**src/rtl/core_pkg.sv**
```systemverilog
// Shared encodings for the RV32 multi-cycle sequencer: states, instruction-class
// ranges, writeback/PC mux selects and trap causes.
package core_pkg;

  typedef enum logic [2:0] {
    S_IDLE   = 3'd0,
    S_FETCH  = 3'd1,
    S_DECODE = 3'd2,
    S_EXEC   = 3'd3,
    S_MEM    = 3'd4,
    S_WB     = 3'd5,
    S_TRAP   = 3'd6
  } state_e;

  localparam logic [5:0] C_BR_EXT = 6'h20;
  localparam logic [5:0] C_JAL    = 6'h21;
  localparam logic [5:0] C_LUI    = 6'h22;
  localparam logic [5:0] C_AUIPC  = 6'h23;

  localparam logic [1:0] WB_ALU = 2'd0;
  localparam logic [1:0] WB_MEM = 2'd1;
  localparam logic [1:0] WB_PC4 = 2'd2;
  localparam logic [1:0] WB_IMM = 2'd3;

  localparam logic PC_SEQ = 1'b0;
  localparam logic PC_REL = 1'b1;

  localparam logic [1:0] TC_NONE    = 2'd0;
  localparam logic [1:0] TC_ILLEGAL = 2'd1;
  localparam logic [1:0] TC_IMEM    = 2'd2;
  localparam logic [1:0] TC_DMEM    = 2'd3;

  function automatic logic is_alu(input logic [5:0] c);
    return c <= 6'h12;
  endfunction

  function automatic logic is_load(input logic [5:0] c);
    return (c >= 6'h13) && (c <= 6'h17);
  endfunction

  function automatic logic is_store(input logic [5:0] c);
    return (c >= 6'h18) && (c <= 6'h1A);
  endfunction

  function automatic logic is_branch(input logic [5:0] c);
    return ((c >= 6'h1B) && (c <= 6'h1D)) || (c == C_BR_EXT);
  endfunction

  function automatic logic is_legal(input logic [5:0] c);
    return is_alu(c) || is_load(c) || is_store(c) || is_branch(c) ||
           (c == C_JAL) || (c == C_LUI) || (c == C_AUIPC);
  endfunction

  function automatic logic [1:0] wb_sel_of(input logic [5:0] c);
    if (is_load(c))   return WB_MEM;
    if (c == C_JAL)   return WB_PC4;
    if (c == C_LUI)   return WB_IMM;
    return WB_ALU;
  endfunction

endpackage

```
**src/rtl/ack_watchdog.sv**
```systemverilog
// Wait-cycle counter shared by the fetch and data handshakes; expired fires in the
// TIMEOUT-th consecutive unacknowledged request cycle. TIMEOUT=0 never expires.
module ack_watchdog #(
  parameter int TIMEOUT = 255
) (
  input  logic clk,
  input  logic rst_n,
  input  logic clear,
  input  logic count,
  output logic expired
);

  localparam int W = (TIMEOUT > 1) ? $clog2(TIMEOUT) : 1;
  localparam logic [W-1:0] LAST = (TIMEOUT > 0) ? W'(TIMEOUT - 1) : '0;

  logic [W-1:0] r_cnt;

  always_ff @(posedge clk) begin
    if (!rst_n || clear)
      r_cnt <= '0;
    else if (count && (r_cnt != LAST))
      r_cnt <= r_cnt + W'(1);
  end

  assign expired = (TIMEOUT != 0) && count && (r_cnt == LAST);

endmodule

```
**src/rtl/core_sequencer.sv**
```systemverilog
// Multi-cycle fetch/decode/exec/mem/wb sequencer; sole owner of the architectural
// write enables. Outputs decode the registered state; ir_we also follows imem_ack.
module core_sequencer
  import core_pkg::*;
#(
  parameter int TIMEOUT = 255
) (
  input  logic        clk,
  input  logic        rst_n,
  input  logic        run,
  input  logic [5:0]  instr,
  input  logic        br_taken,
  output logic        imem_req,
  input  logic        imem_ack,
  output logic        ir_we,
  output logic        dmem_req,
  output logic        dmem_we,
  input  logic        dmem_ack,
  output logic        rf_we,
  output logic [1:0]  wb_sel,
  output logic        pc_we,
  output logic        pc_sel,
  output logic        retired,
  output logic [31:0] instret,
  output logic        halted,
  output logic        trap,
  output logic [1:0]  trap_cause,
  output logic [2:0]  state
);

  state_e      r_state;
  logic [5:0]  r_cls;
  logic [31:0] r_instret;
  logic [1:0]  r_cause;

  logic   w_req, w_ack, w_expired, w_retire;
  state_e w_bound;

  assign w_req   = (r_state == S_FETCH) || (r_state == S_MEM);
  assign w_ack   = ((r_state == S_FETCH) && imem_ack) || ((r_state == S_MEM) && dmem_ack);
  assign w_bound = run ? S_FETCH : S_IDLE;

  // Only one handshake is ever open, so one counter serves both.
  ack_watchdog #(.TIMEOUT(TIMEOUT)) u_wd (
    .clk     (clk),
    .rst_n   (rst_n),
    .clear   (!w_req || w_ack),
    .count   (w_req && !w_ack),
    .expired (w_expired)
  );

  assign w_retire = ((r_state == S_EXEC) && is_branch(r_cls)) ||
                    ((r_state == S_MEM) && is_store(r_cls) && dmem_ack) ||
                    (r_state == S_WB);

  always_ff @(posedge clk) begin
    if (!rst_n) begin
      r_state   <= S_IDLE;
      r_cls     <= '0;
      r_instret <= '0;
      r_cause   <= TC_NONE;
    end else begin
      if (w_retire) r_instret <= r_instret + 32'd1;
      case (r_state)
        S_IDLE:   if (run) r_state <= S_FETCH;
        S_FETCH: begin
          if (imem_ack) r_state <= S_DECODE;
          else if (w_expired) begin
            r_state <= S_TRAP;
            r_cause <= TC_IMEM;
          end
        end
        S_DECODE: begin
          r_cls <= instr;
          if (!is_legal(instr)) begin
            r_state <= S_TRAP;
            r_cause <= TC_ILLEGAL;
          end else
            r_state <= S_EXEC;
        end
        S_EXEC: begin
          if (is_branch(r_cls))                        r_state <= w_bound;
          else if (is_load(r_cls) || is_store(r_cls)) r_state <= S_MEM;
          else                                         r_state <= S_WB;
        end
        S_MEM: begin
          if (dmem_ack) r_state <= is_store(r_cls) ? w_bound : S_WB;
          else if (w_expired) begin
            r_state <= S_TRAP;
            r_cause <= TC_DMEM;
          end
        end
        S_WB:     r_state <= w_bound;
        S_TRAP:   r_state <= S_TRAP;
        default:  r_state <= S_IDLE;
      endcase
    end
  end

  always_comb begin
    imem_req = 1'b0;
    ir_we    = 1'b0;
    dmem_req = 1'b0;
    dmem_we  = 1'b0;
    rf_we    = 1'b0;
    wb_sel   = WB_ALU;
    pc_we    = 1'b0;
    pc_sel   = PC_SEQ;
    case (r_state)
      S_FETCH: begin
        imem_req = 1'b1;
        ir_we    = imem_ack;
      end
      S_EXEC: if (is_branch(r_cls)) begin
        pc_we  = 1'b1;
        pc_sel = br_taken;
      end
      S_MEM: begin
        dmem_req = 1'b1;
        dmem_we  = is_store(r_cls);
        pc_we    = is_store(r_cls) && dmem_ack;
      end
      S_WB: begin
        rf_we  = 1'b1;
        pc_we  = 1'b1;
        wb_sel = wb_sel_of(r_cls);
        pc_sel = (r_cls == C_JAL) ? PC_REL : PC_SEQ;
      end
      default: ;
    endcase
  end

  assign retired    = w_retire;
  assign instret    = r_instret;
  assign halted     = (r_state == S_IDLE);
  assign trap       = (r_state == S_TRAP);
  assign trap_cause = r_cause;
  assign state      = r_state;

endmodule
```
**config.mk**
```make
export PLATFORM = ihp-sg13g2
export DESIGN_NAME = core_sequencer
export DESIGN_NICKNAME = d
export VERILOG_FILES = /design/src/rtl/core_pkg.sv /design/src/rtl/ack_watchdog.sv /design/src/rtl/core_sequencer.sv
export SDC_FILE = /design/constraint.sdc
export NUM_CORES = 1
export LEC_CHECK = 0
export ABC_AREA = 1
export BUFFER_PORTS_ARGS = -buffer_cell sg13g2_buf_2
export CAP_MARGIN = 10
export CORE_MARGIN = 22
export CORE_UTILIZATION = 45
export DETAILED_ROUTE_END_ITERATION = 16
export HOLD_SLACK_MARGIN = 0.05
export PLACE_DENSITY = 0.68
export SYNTH_ARGS = -nofsm -noshare
export SYNTH_HDL_FRONTEND = slang
export SYNTH_SLANG_ARGS = --single-unit
```
**constraint.sdc**
```tcl
create_clock -name clk -period 3.53 [get_ports clk]
set_input_delay 0.353 -clock clk [delete_from_list [all_inputs] [get_ports clk]]
set_output_delay 0.353 -clock clk [all_outputs]
set_load 0.01 [all_outputs]
```
After elaboration in Yosys (flattened, before gate mapping):

Index checks and enable logic that the tools add are counted.

* output and inout port bits: 49
* bits of input ports: 12
* word-level logic and storage cells: 118
* register bits after elaboration: 51

* magnitude comparators: 13
* eq/ne operators: 21
* $add $sub $neg: 2
* reductions and logical operators: 36
* muxes and demuxes: 41

Operators with widths (number)
* == test 6 bit (second input constant): 7
* less-or-equal comparator 6 x 5 -> 1 bit (second input constant): 7
* greater-or-equal comparator 6 x 5 -> 1 bit (second input constant): 6
* adder 32 x 1 -> 32 bit (second input constant): 1
* two-way mux 2 bit: 12
* two-way mux 3 bit: 7
* one-hot mux 3 bit (7 select lines): 1
* two-way mux 1 bit: 18
* logical AND 1 bit: 15
* logical OR 1 bit: 15
* == test 3 bit (second input constant): 3
* adder 8 x 1 -> 8 bit (second input constant): 1
* == test 8 bit (second input constant): 1
* != test 2 bit (second input constant): 4
* != test 8 bit (second input constant): 1
* == test 3 x 2 -> 1 bit (second input constant): 2
* one-hot mux 2 bit (3 select lines): 1
* AND reduction 6 bit: 1
* != test 2 x 1 -> 1 bit (second input constant): 2
* == test 3 x 1 -> 1 bit (second input constant): 1
* zero test 1 bit: 3
* zero test 3 bit: 1
* one-hot mux 1 bit (3 select lines): 1
* nonzero test 3 bit: 1
* one-hot mux 1 bit (2 select lines): 1

Logic depth before layout (Yosys ltp):

Gate-level depths: netlist (run 1).

* depth after elaboration: 13
* depth in mapped cells: 19
* gate-level depth less buffers: 18

Modules after synthesis:

From an unflattened synthesis (run 1), not the netlist that was laid out.

* cell total of the unflattened synthesis: 363
* area total of the unflattened synthesis: 5160.1 µm²

By module, submodules not included
* core_sequencer: times used 1, sequential area each 2106.5 µm², cells each 313, area each 4430.7 µm²
* ack_watchdog: times used 1, sequential area each 391.9 µm², cells each 50, area each 729.4 µm²

Worst setup path before layout (run 1):

No wires, ideal clock.

* path type: reg-to-reg
* from: register r_state[2], in the netlist state[2]
* to: register r_instret[29], in the netlist instret[29]
* arrival: 1.549 ns
* path slack: 1.855 ns
* period minus slack after synthesis: 1.675 ns
* buffers on the path: 1
* cell stages (with the launch flop): 18
* path through: dfrbpq_1 inv_4 nor3_1 inv_2 nand3_1 buf_4 inv_4 nor2_2 nand2_2 inv_4 nand2_2 nor2b_2 nand2_2 nor4_2 nand2_2 inv_2 nor2_2 nor3_2

* word-level cells in the longest chain between the ends: 5

RTL lines
* start: declaration: line core_sequencer.sv:31 `state_e r_state;`
* start signal: assignment: line core_sequencer.sv:82 `if (is_branch(r_cls)) r_state <= w_bound;`
* start signal: assignment: line core_sequencer.sv:87 `if (dmem_ack) r_state <= is_store(r_cls) ? w_bound : S_WB;`
* start signal: assignment: line core_sequencer.sv:93 `S_WB: r_state <= w_bound;`
* == test 3 bit: line core_sequencer.sv:53 `((r_state == S_MEM) && is_store(r_cls) && dmem_ack) ||`
* logical AND 1 bit (2 in a row): line core_sequencer.sv:53
* logical OR 1 bit: line core_sequencer.sv:52 `assign w_retire = ((r_state == S_EXEC) && is_branch(r_cls)) ||`
* logical OR 1 bit *: line core_sequencer.sv:53
* end signal: assignment: line core_sequencer.sv:63 `if (w_retire) r_instret <= r_instret + 32'd1;`
* end: declaration: line core_sequencer.sv:33 `logic [31:0] r_instret;`

Mark *: on every way between the ends. The rest lies on a longest branch, timed or not.
A chain may end at the register's enable or synchronous reset.

Worst setup path in the final report (run 1):

* from: register r_state[2], in the netlist state[2]
* to: register r_instret[21], in the netlist instret[21]

The elaborated chain is that of the path after synthesis.

==> results.yml, run 1 <==
run_status:
  status: "finished, final reports clean"
min_path:
  worstHoldStart: "instret[23]"
  hold_class: "reg2reg"
timing:
  rsz0062_at_grt: "false"
  hold_violations: 0
  drv_fanout: 0
  setup_tns_ns: 0
  setup_viol: 0
  fin_crit_sh_pct: 54.1
  tightestPinTransition_ns: 0.425
  fin_crit_ns: 1.91
  hold_slack_ns: 0.302
  slew_headroom_pct: 83.0
  slew_viol_final: 0
  fin_skew_ns: 0.00667
  timing.fmax_ghz: 0.524
cts:
  cts_tree: "done"
  cts_setup_buffers: 0
  cts_buffer_depth: 2
  numCtsBuffers: 9
  clk_transition_reported_paths_ns: 0.05
  insertion_delay_ns: 0.23
  ctsResizeCount: 0
  root_buffer: "buf_4"
  postCtsHoldBufs: 0
  cts_sinks: 51
  cts_max_level: 3
synthesis:
  yosysSeqAreaShare_pct: 50.2
  yosysWarnings: 1
  synth_area_um2: 4980
  ys_dominant_reg_cell: "dfrbpq_1"
  syn_inst: 343
  synth-seq-cells: 51
  avgSynthCellArea_um2: 14.5
  ys_types: 29
route:
  num_vias: 2415
  ant_nets: 0
  avgViaCountPerCell: 5.18
  initialDrtViolationCount: 120
  drt-total-wl_um: 9230
  drc: 0
  first_pass_iters: 4
  wl_per_cell_um: 19.8
layout:
  nNetsFinal: 475
  syn_to_final_growth_pct: 21.1
  antenna_cells: 0
  layout-drive-gt1-share_pct: 21.0
  final_cell_mix: "buf_2 (60), inv_1 (54), dfrbpq_1 (51), tiehi (51), nor2_1 (43)"
  layout_commonest_cell: "buf_2"
  nFillCells: 641
power:
  p_leak_nw: 306
  comb_power_share_pct: 5.2
  p_switching_uw: 171
  switching_share_pct: 15.9
  peakVddDrop_mv: 1.60
  finalPower_mw: 1.08
  pwr-share-seq_pct: 73.8
  intPower_uw: 905
  power.density_nw_per_um2: 179
  clkPwrFrac_pct: 21.1
die:
  die_y_um: 149
  fp.dieW_um: 149
  well_tap_count: 0
  rows: 27
  start_util_pct: 46.6
  io_pins: 61
  core_area_um2: 10700
  die_area_um2: 22200
global_route:
  grt_max_degree: 9
  antenna_found_initial: 0
  grt_pass1_vias: 2493
  grt.overflow.total: 0
  grt_pass1_wl_um: 14700
  grt_use_total_pct: 5.84
setup_path:
  r2r_start: "state[2]"
  crit_path_end_kind: "register"
  cp-start-kind: "register"
  path_max_fanout: 8
  startpoint: "state[2]"
  criticalPathCategory: "reg2reg"
  critPathRequiredTime_ns: 3.64
  crit_arrival_ns: 2.02
flow_run:
  maxCapViolations: 0
placed_design:
  globalplace.congestion: 0.500
  post-dp-hpwl_um: 7560
  port-buffer-count: 60
==> power groups by stage <==
stage / logic (mW) / registers (mW) / clock network (mW)
2_1_floorplan: 0.0338 / 0.805 / 0
3_3_place_gp: 0.0549 / 0.805 / 0
3_5_place_dp: 0.0548 / 0.806 / 0
4_1_cts: 0.0551 / 0.793 / 0.240
5_1_grt: 0.0624 / 0.793 / 0.258
6_report: 0.0554 / 0.794 / 0.227
==> per-stage QoR <==
step	util, %	std cells	instance area [µm²]	setup WS (ns)
4_1_cts	56.4	466	6030	1.61
6_report	56.4	466	6030	1.62
2_1_floorplan	-	393	5340	1.86
3_3_place_gp	54.9	452	5870	1.70
3_5_place_dp	54.9	452	5870	1.65
5_1_grt	56.4	466	6030	1.35
==> critical path, cell delays in order (launching register included) <==
cell and delay (ns):
dfrbpq_1 0.27, inv_4 0.05, nor3_2 0.17, nand3_1 0.12
nand3_1 0.20, nand3_1 0.22, nor3_2 0.13, nand3_1 0.11
nor3_2 0.12, nand3_1 0.14, nor3_1 0.14, nor2b_1 0.06
nor2_1 0.05
==> kinds of logic (layout without fill, tap and decap cells) <==
| group | Yosys count | in the layout | share of synthesized area (%) |
|---|---|---|---|
| AND/OR/NAND/NOR | 193 | 193 | 35.2 |
| buffers and inverters | 63 | 136 | 7.84 |
| flip-flops | 51 | 51 | 50.2 |
| AO/OA/AOI/OAI | 34 | 34 | 6.35 |
| other | 1 | 51 | 0.146 |
| XOR/XNOR | 1 | 1 | 0.292 |
==> cell type report <==
cell class	instances	area, µm²	share of cell area [%]
clock buffer	9	131	2.17
clock inverter	5	27.2	0.452
inverter	56	332	5.51
multi-input combinational	228	2080	34.5
sequential	51	2500	41.5
tie	51	370	6.14
timing repair buffer	66	588	9.76
==> flip-flops by register name, indices dropped and copies added (netlist names) <==
| name | cells |
|---|---|
| state | 3 |
| trap_cause | 2 |
| instret | 32 |
| r_cls | 6 |
| u_wd.r_cnt | 8 |
==> metal layers <==
metal   GRT usage (%)  vias to the layer above  wire length, µm
Metal1              -                     1358                -
Metal2           15.4                     1030             5270
Metal3           8.76                       27             3830
Metal4              0                        0              136
Metal5              0                        -                0
==> worst paths after layout <==
path	endpoint	slack, ns	cells past startpoint
setup / recovery	instret[21]	1.62	12
hold / removal	instret[23]	0.30	2
setup reg to reg	instret[21]	1.62	12
hold reg to reg	instret[23]	0.30	2
==> cells in the mapped netlist (all sizes together), types with 3 or more instances <==
cell | n | share of area, %
a21oi | 20 | 3.6
and2 | 3 | 0.55
and3 | 6 | 1.5
buf | 7 | 1.2
dfrbpq | 51 | 50
inv | 56 | 6.7
nand2 | 44 | 6.9
nand3 | 17 | 3.1
nand4 | 7 | 1.5
nor2 | 48 | 7.4
nor2b | 11 | 2.2
nor3 | 47 | 9.6
nor4 | 6 | 1.5
o21ai | 12 | 2.2
Note: power is estimated with default switching activity, not from simulation.
==> run 2, diff against run 1 <==
Settings changed: PLACE_DENSITY 0.68 to 0.71.
Clock period 3.53 ns to 1.7 ns, I/O delays scaled along.
==> run 2 against run 1 <==
The run now ends with setup timing unresolved. Global-route usage increased by 0.61 points. Setup slack worse by 1.7 ns. Via count is 12% higher. Critical path type unchanged. Critical path depth up 6.
==> results.yml, run 2 (same netlist as run 1, synthesis figures left out) <==
flow_run:
  maxCapViolations: 0
power:
  peakVddDrop_mv: 4.37
  finalPower_mw: 2.27
  p_leak_nw: 278
  power.density_nw_per_um2: 344
layout:
  largest_reg_flops: 32
  nNetsFinal: 538
  final_cell_mix: "buf_1 (65), buf_2 (64), inv_1 (54)"
  post-route-util_pct: 61.8
  layout_commonest_cell: "buf_1"
  layout-drive-gt1-share_pct: 24.6
  syn_to_final_growth_pct: 32.7
  finalNonFillerCells: 529
  design_area_um2: 6600
  antenna_cells: 0
route:
  initialDrtViolationCount: 162
  first_pass_iters: 4
  ant_nets: 0
  drt-total-wl_um: 10300
  num_vias: 2693
  drc: 0
  avgViaCountPerCell: 5.09
  wl_per_cell_um: 19.5
setup_path:
  cp-start-kind: "register"
  path_max_fanout: 5
  r2r_setup_slack_ns: -0.04
  crit_arrival_ns: 1.85
  crit_path_end_kind: "register"
  criticalPathCategory: "reg2reg"
  critPathRequiredTime_ns: 1.82
  startpoint: "r_cls[5]"
  r2r_start: "r_cls[5]"
  critical_path.endpoint: "instret[31]"
  r2r_cells: 18
  worstReg2RegEnd: "instret[31]"
placed_design:
  place_area_um2: 6040
  globalplace.congestion: 0.515
  placed_cells: 476
  post-dp-hpwl_um: 7880
  port-buffer-count: 60
die:
  start_util_pct: 46.6
  well_tap_count: 0
  die_area_um2: 22200
  core_area_um2: 10700
  io_pins: 61
  die_y_um: 149
  rows: 27
  fp.dieW_um: 149
global_route:
  metal3_usage_pct: 9.21
  grt_pass1_wl_um: 16300
  use_metal2_pct: 17.7
  grt.overflow.total: 0
  metal4_usage_pct: 0
  grt_pass1_vias: 2697
  grt_use_total_pct: 6.45
  antenna_found_initial: 0
  grt_max_degree: 9
  top_usage_layer: "Metal2"
run_status:
  violations: "setup timing"
  status: "complete, but fails checks"
cts:
  numCtsBuffers: 9
  root_buffer: "buf_4"
  cts_buffer_depth: 2
  postCtsHoldBufs: 0
  insertion_delay_ns: 0.24
  cts_sinks: 51
  clk_transition_reported_paths_ns: 0.05
  cts_max_level: 3
  cts_tree: "done"
timing:
  fin_crit_sh_pct: 102
  setup_viol: 3
  fin_crit_ns: 1.74
  timing.fmax_ghz: 0.575
  slew_headroom_pct: 88.8
  tightestPinTransition_ns: 0.281
  slew_viol_final: 0
  fin_skew_ns: 0.00453
  setup_ws_ns: -0.0385
  hold_violations: 0
  hold_slack_ns: 0.136
  drv_fanout: 0
  rsz0062_at_grt: "true"
min_path:
  hold_class: "in2reg"
run 2: cell count changes in the layout (fill, tap and decap cells not counted), moves of 7 or more:
cell and delta:
dfrbpq_1 -9, buf_1 +59, nand2_2 +7, nand2_1 -7, dfrbpq_2 +9
run 2: report_power, final:
group | total [mW] | internal (mW) | switching, mW
registers | 1.65 | 1.64 | 0.0117
logic | 0.143 | 0.0524 | 0.0902
clock network | 0.475 | 0.204 | 0.270
run 2: critical path: stages, from the launching register on:
cell,delay (ns)
dfrbpq_2,0.21
inv_4,0.03
nor2_2,0.06
nand3_1,0.11
nand2_2,0.05
nand3_1,0.10
nand3_1,0.16
inv_4,0.05
nor2_2,0.07
nand2_2,0.08
inv_4,0.04
nand2_2,0.04
nor2b_2,0.07
nand2_2,0.06
buf_2,0.09
nor2_2,0.09
nand3_1,0.12
buf_2,0.11
a21oi_1,0.07
run 2: per-stage QoR:
step | setup WS, ns | TNS (ns)
after global routing | -0.157 | -1.06
after floorplan | 0.0253 | 0
after global placement | 0.0490 | 0
final | -0.0385 | -0.0774
after CTS | 0.00126 | 0
after detailed placement | 0.00107 | 0
run 2: worst min-delay path by stage:
| stage | from | endpoint | slack [ns] | cells after the start |
|---|---|---|---|---|
| 2_1_floorplan | u_wd.r_cnt[0] | u_wd.r_cnt[0] | 0.27 | 1 |
| 3_3_place_gp | u_wd.r_cnt[0] | u_wd.r_cnt[0] | 0.28 | 1 |
| 3_5_place_dp | u_wd.r_cnt[0] | u_wd.r_cnt[0] | 0.29 | 1 |
| 4_1_cts | instr[0] | r_cls[0] | 0.12 | 3 |
| 5_1_grt | run | state[0] | 0.11 | 3 |
| 6_report | run | state[0] | 0.14 | 3 |
run 2: cell type report:
type                    count  area [µm²]
tie cells                  51         370
clock buffers               9         131
fillers                   605        4080
flip-flops and latches     51        2510
clock inverters             5        27.2
repair buffers            129        1050
multi-input cells         228        2170
inverters                  56         336
run 2: repair_timing:
action / 4_1_cts / 5_1_grt
endpoints found under the setup margin: 4 / 19
pin swaps: 7 / 18
gates resized for setup: 15 / 17
setup buffers: 31 / 15
run 2: layer usage:
metal	vias up	wire length (µm)
Metal5	-	0
Metal4	0	264
Metal3	58	3940
Metal2	1156	6100
Metal1	1479	-
==> run 3, diff against run 2 <==
Settings changed: CORE_ASPECT_RATIO from default to 1.75, GPL_ROUTABILITY_DRIVEN from default to 0, SYNTH_HIERARCHICAL from default to 1.
==> run 3 against run 2 <==
Setup slack improved by 0.20 ns. Global-route usage increased by 0.14 points. Sequential power up 5%. The run now ends clean. Count of clock-buffer cells in the layout unchanged. Routed wire length increased by 5.0%. Core utilization fell by 5.1 points. Register-to-register slack better by 0.20 ns. Worst hold slack better by 0.076 ns. Design area down 3.1%. Critical endpoint is now instret[7]. Combinational power up 140%.
==> results.yml, run 3 <==
route:
  drt-total-wl_um: 10800
  initialDrtViolationCount: 168
  ant_nets: 0
  avgViaCountPerCell: 5.42
  num_vias: 2705
  wl_per_cell_um: 21.7
  drc: 0
  first_pass_iters: 4
cts:
  cts_max_level: 3
  clk_transition_reported_paths_ns: 0.03
  root_buffer: "buf_8"
  numCtsBuffers: 9
  cts_sinks: 51
  insertion_delay_ns: 0.18
  cts_tree: "done"
  cts_buffer_depth: 2
timing:
  fin_crit_sh_pct: 90.3
  rsz0062_at_grt: "false"
  fin_skew_ns: 0.00331
  setup_viol: 0
  timing.fmax_ghz: 0.651
  slew_headroom_pct: 88.9
  slew_viol_final: 0
  fin_crit_ns: 1.54
  hold_violations: 0
  tightestPinTransition_ns: 0.279
  setup_tns_ns: 0
  drv_fanout: 0
min_path:
  hold_class: "in2reg"
  hold_end: "r_cls[5]"
  holdPathStages: 3
  worstHoldStart: "instr[5]"
power:
  clkPwrFrac_pct: 25.0
  comb_power_share_pct: 12.4
  finalPower_mw: 2.79
  power.density_nw_per_um2: 436
  intPower_mw: 2.23
  p_switching_uw: 554
  switching_share_pct: 19.9
  pwr-share-seq_pct: 62.6
  p_leak_nw: 323
  peakVddDrop_mv: 4.95
setup_path:
  crit_arrival_ns: 1.59
  cp_num_buf_inv: 1
  crit_chain: "a21oi_1 > nor2_1 > nand3_1 > nand2_1 > nand3_1 > buf_1 > nand2_1 > nor2b_2 > nor3_2 > nand2_2 > nor3_1 > nor2_1 > nor2b_1"
  cpMaxStageDelayCell: "dfrbpq_2"
  worstReg2RegEnd: "instret[7]"
  critical-path-top-delay-family: "simple AND/OR/NAND/NOR gates"
  critical_path.max_stage_delay_ns: 0.21
  criticalPathCategory: "reg2reg"
  cp-start-kind: "register"
  r2r_setup_slack_ns: 0.16
  r2r_start: "r_cls[4]"
  path_max_fanout: 6
  r2r_cells: 13
  crit_path_end_kind: "register"
  critPathRequiredTime_ns: 1.75
layout:
  layout_commonest_cell: "buf_2"
  syn_to_final_growth_pct: 23.9
  final_cell_mix: "buf_2 (62), inv_1 (53), tiehi (51)"
  layout-drive-gt1-share_pct: 21.2
  nNetsFinal: 508
  finalNonFillerCells: 499
  largest_reg_flops: 32
  antenna_cells: 0
  post-route-util_pct: 56.7
placed_design:
  port-buffer-count: 60
  post-dp-hpwl_um: 9000
  placed_cells: 482
die:
  start_util_pct: 45.8
  well_tap_count: 0
  rows: 37
  io_pins: 61
  core_area_um2: 11300
  die_area_um2: 23200
  fp.dieW_um: 125
  die_y_um: 186
global_route:
  grt.overflow.total: 0
  grt_pass1_vias: 2517
  grt_pass1_wl_um: 16600
  antenna_found_initial: 0
  grt_use_total_pct: 6.60
  grt_max_degree: 9
flow_run:
  maxCapViolations: 0
synthesis:
  synthTopCellsByCount: "dfrbpq_1 (51), inv_1 (48), nor2_1 (42), nand2_1 (40), nor3_1 (40)"
  yosysTopAreaCell: "dfrbpq_1"
  synth_top_area_share_pct: 48.4
  ys_types: 30
  syn_inst: 363
  synth-seq-cells: 51
  avgSynthCellArea_um2: 14.2
  synthMostInstantiatedCell: "dfrbpq_1"
  yosysWarnings: 4
  yosysSeqAreaShare_pct: 48.4
  ys_dominant_reg_cell: "dfrbpq_1"
  ys_top_cells_by_area: "dfrbpq_1 (48%), nor3_1 (7.0%), nor2_1 (5.9%), nand2_1 (5.6%), inv_1 (5.1%)"
  synth_area_um2: 5160
run_status:
  status: "finished, final reports clean"
==> run 3: cell count changes after synthesis, sizes merged, moves of 2 or more <==
cell | previous run | this run
o21ai | 12 | 20
nand2b | 1 | 8
a21oi | 20 | 26
inv | 56 | 51
nand2 | 44 | 49
nand3 | 17 | 14
and2 | 3 | 5
nand3b | 2 | 0
nand4 | 7 | 9
nor4 | 6 | 4
==> run 3: worst min-delay path, stage by stage <==
cell and delay (ns):
buf_2 0.06, o21ai_1 0.08, a21oi_1 0.03
==> run 3: through the flow <==
stage	hold WS (ns)	area [µm²]	setup slack, ns
after floorplan	0.265	5520	0.174
after global placement	0.278	6120	0.148
after detailed placement	0.292	6120	0.116
after CTS	0.195	6360	0.101
after global routing	0.197	6400	0.00629
final	0.212	6400	0.164
==> run 3: layout make-up <==
class,count,area [µm²]
tie,51,370
clock buffer,9,212
sequential,51,2500
multi-input combinational,252,2310
inverter,51,287
clock inverter,5,27.2
timing repair buffer,80,693
fill,682,4880
==> run 3: power by group through the flow <==
stage	Sequential (mW)	Clock, mW	Combinational [mW]
2_1_floorplan	1.76	0	0.210
6_report	1.74	0.697	0.345
5_1_grt	1.75	0.760	0.386
4_1_cts	1.74	0.716	0.343
3_3_place_gp	1.76	0	0.339
3_5_place_dp	1.76	0	0.341
==> run 3: metal layers <==
layer	vias to the layer above	wire [µm]	GRT usage (%)
Metal5	-	3	0
Metal4	2	479	0.0207
Metal1	1456	-	-
Metal3	65	3910	8.28
Metal2	1182	6420	19.7
==> run 3: worst max-delay path by stage <==
stage | to | slack (ns) | depth (start not counted) | from
finish | instret[7] | 0.16 | 13 | r_cls[4]
global placement | state[2] | 0.15 | 12 | state[2]
CTS | instret[31] | 0.10 | 11 | r_cls[4]
floorplan | u_wd/r_cnt[7] | 0.17 | 11 | state[0]
detailed placement | instret[31] | 0.12 | 11 | r_cls[4]
global route | instret[22] | 0.006 | 12 | r_cls[4]
==> run 3: cell families after synthesis <==
logic type | after synthesis | synth area share, %
simple gates | 204 | 35.9
other cells | 2 | 0.281
flops | 51 | 48.4
compound gates | 47 | 8.30
xor+xnor | 1 | 0.281
buf+inv | 58 | 6.82
==> run 3: what timing repair did <==
| action | 4_1_cts | 5_1_grt |
|---|---|---|
| setup buffers | 0 | 3 |
| hold buffers | 0 | 0 |
| gates resized for setup | 0 | 3 |
| endpoints found under the setup margin | 0 | 14 |
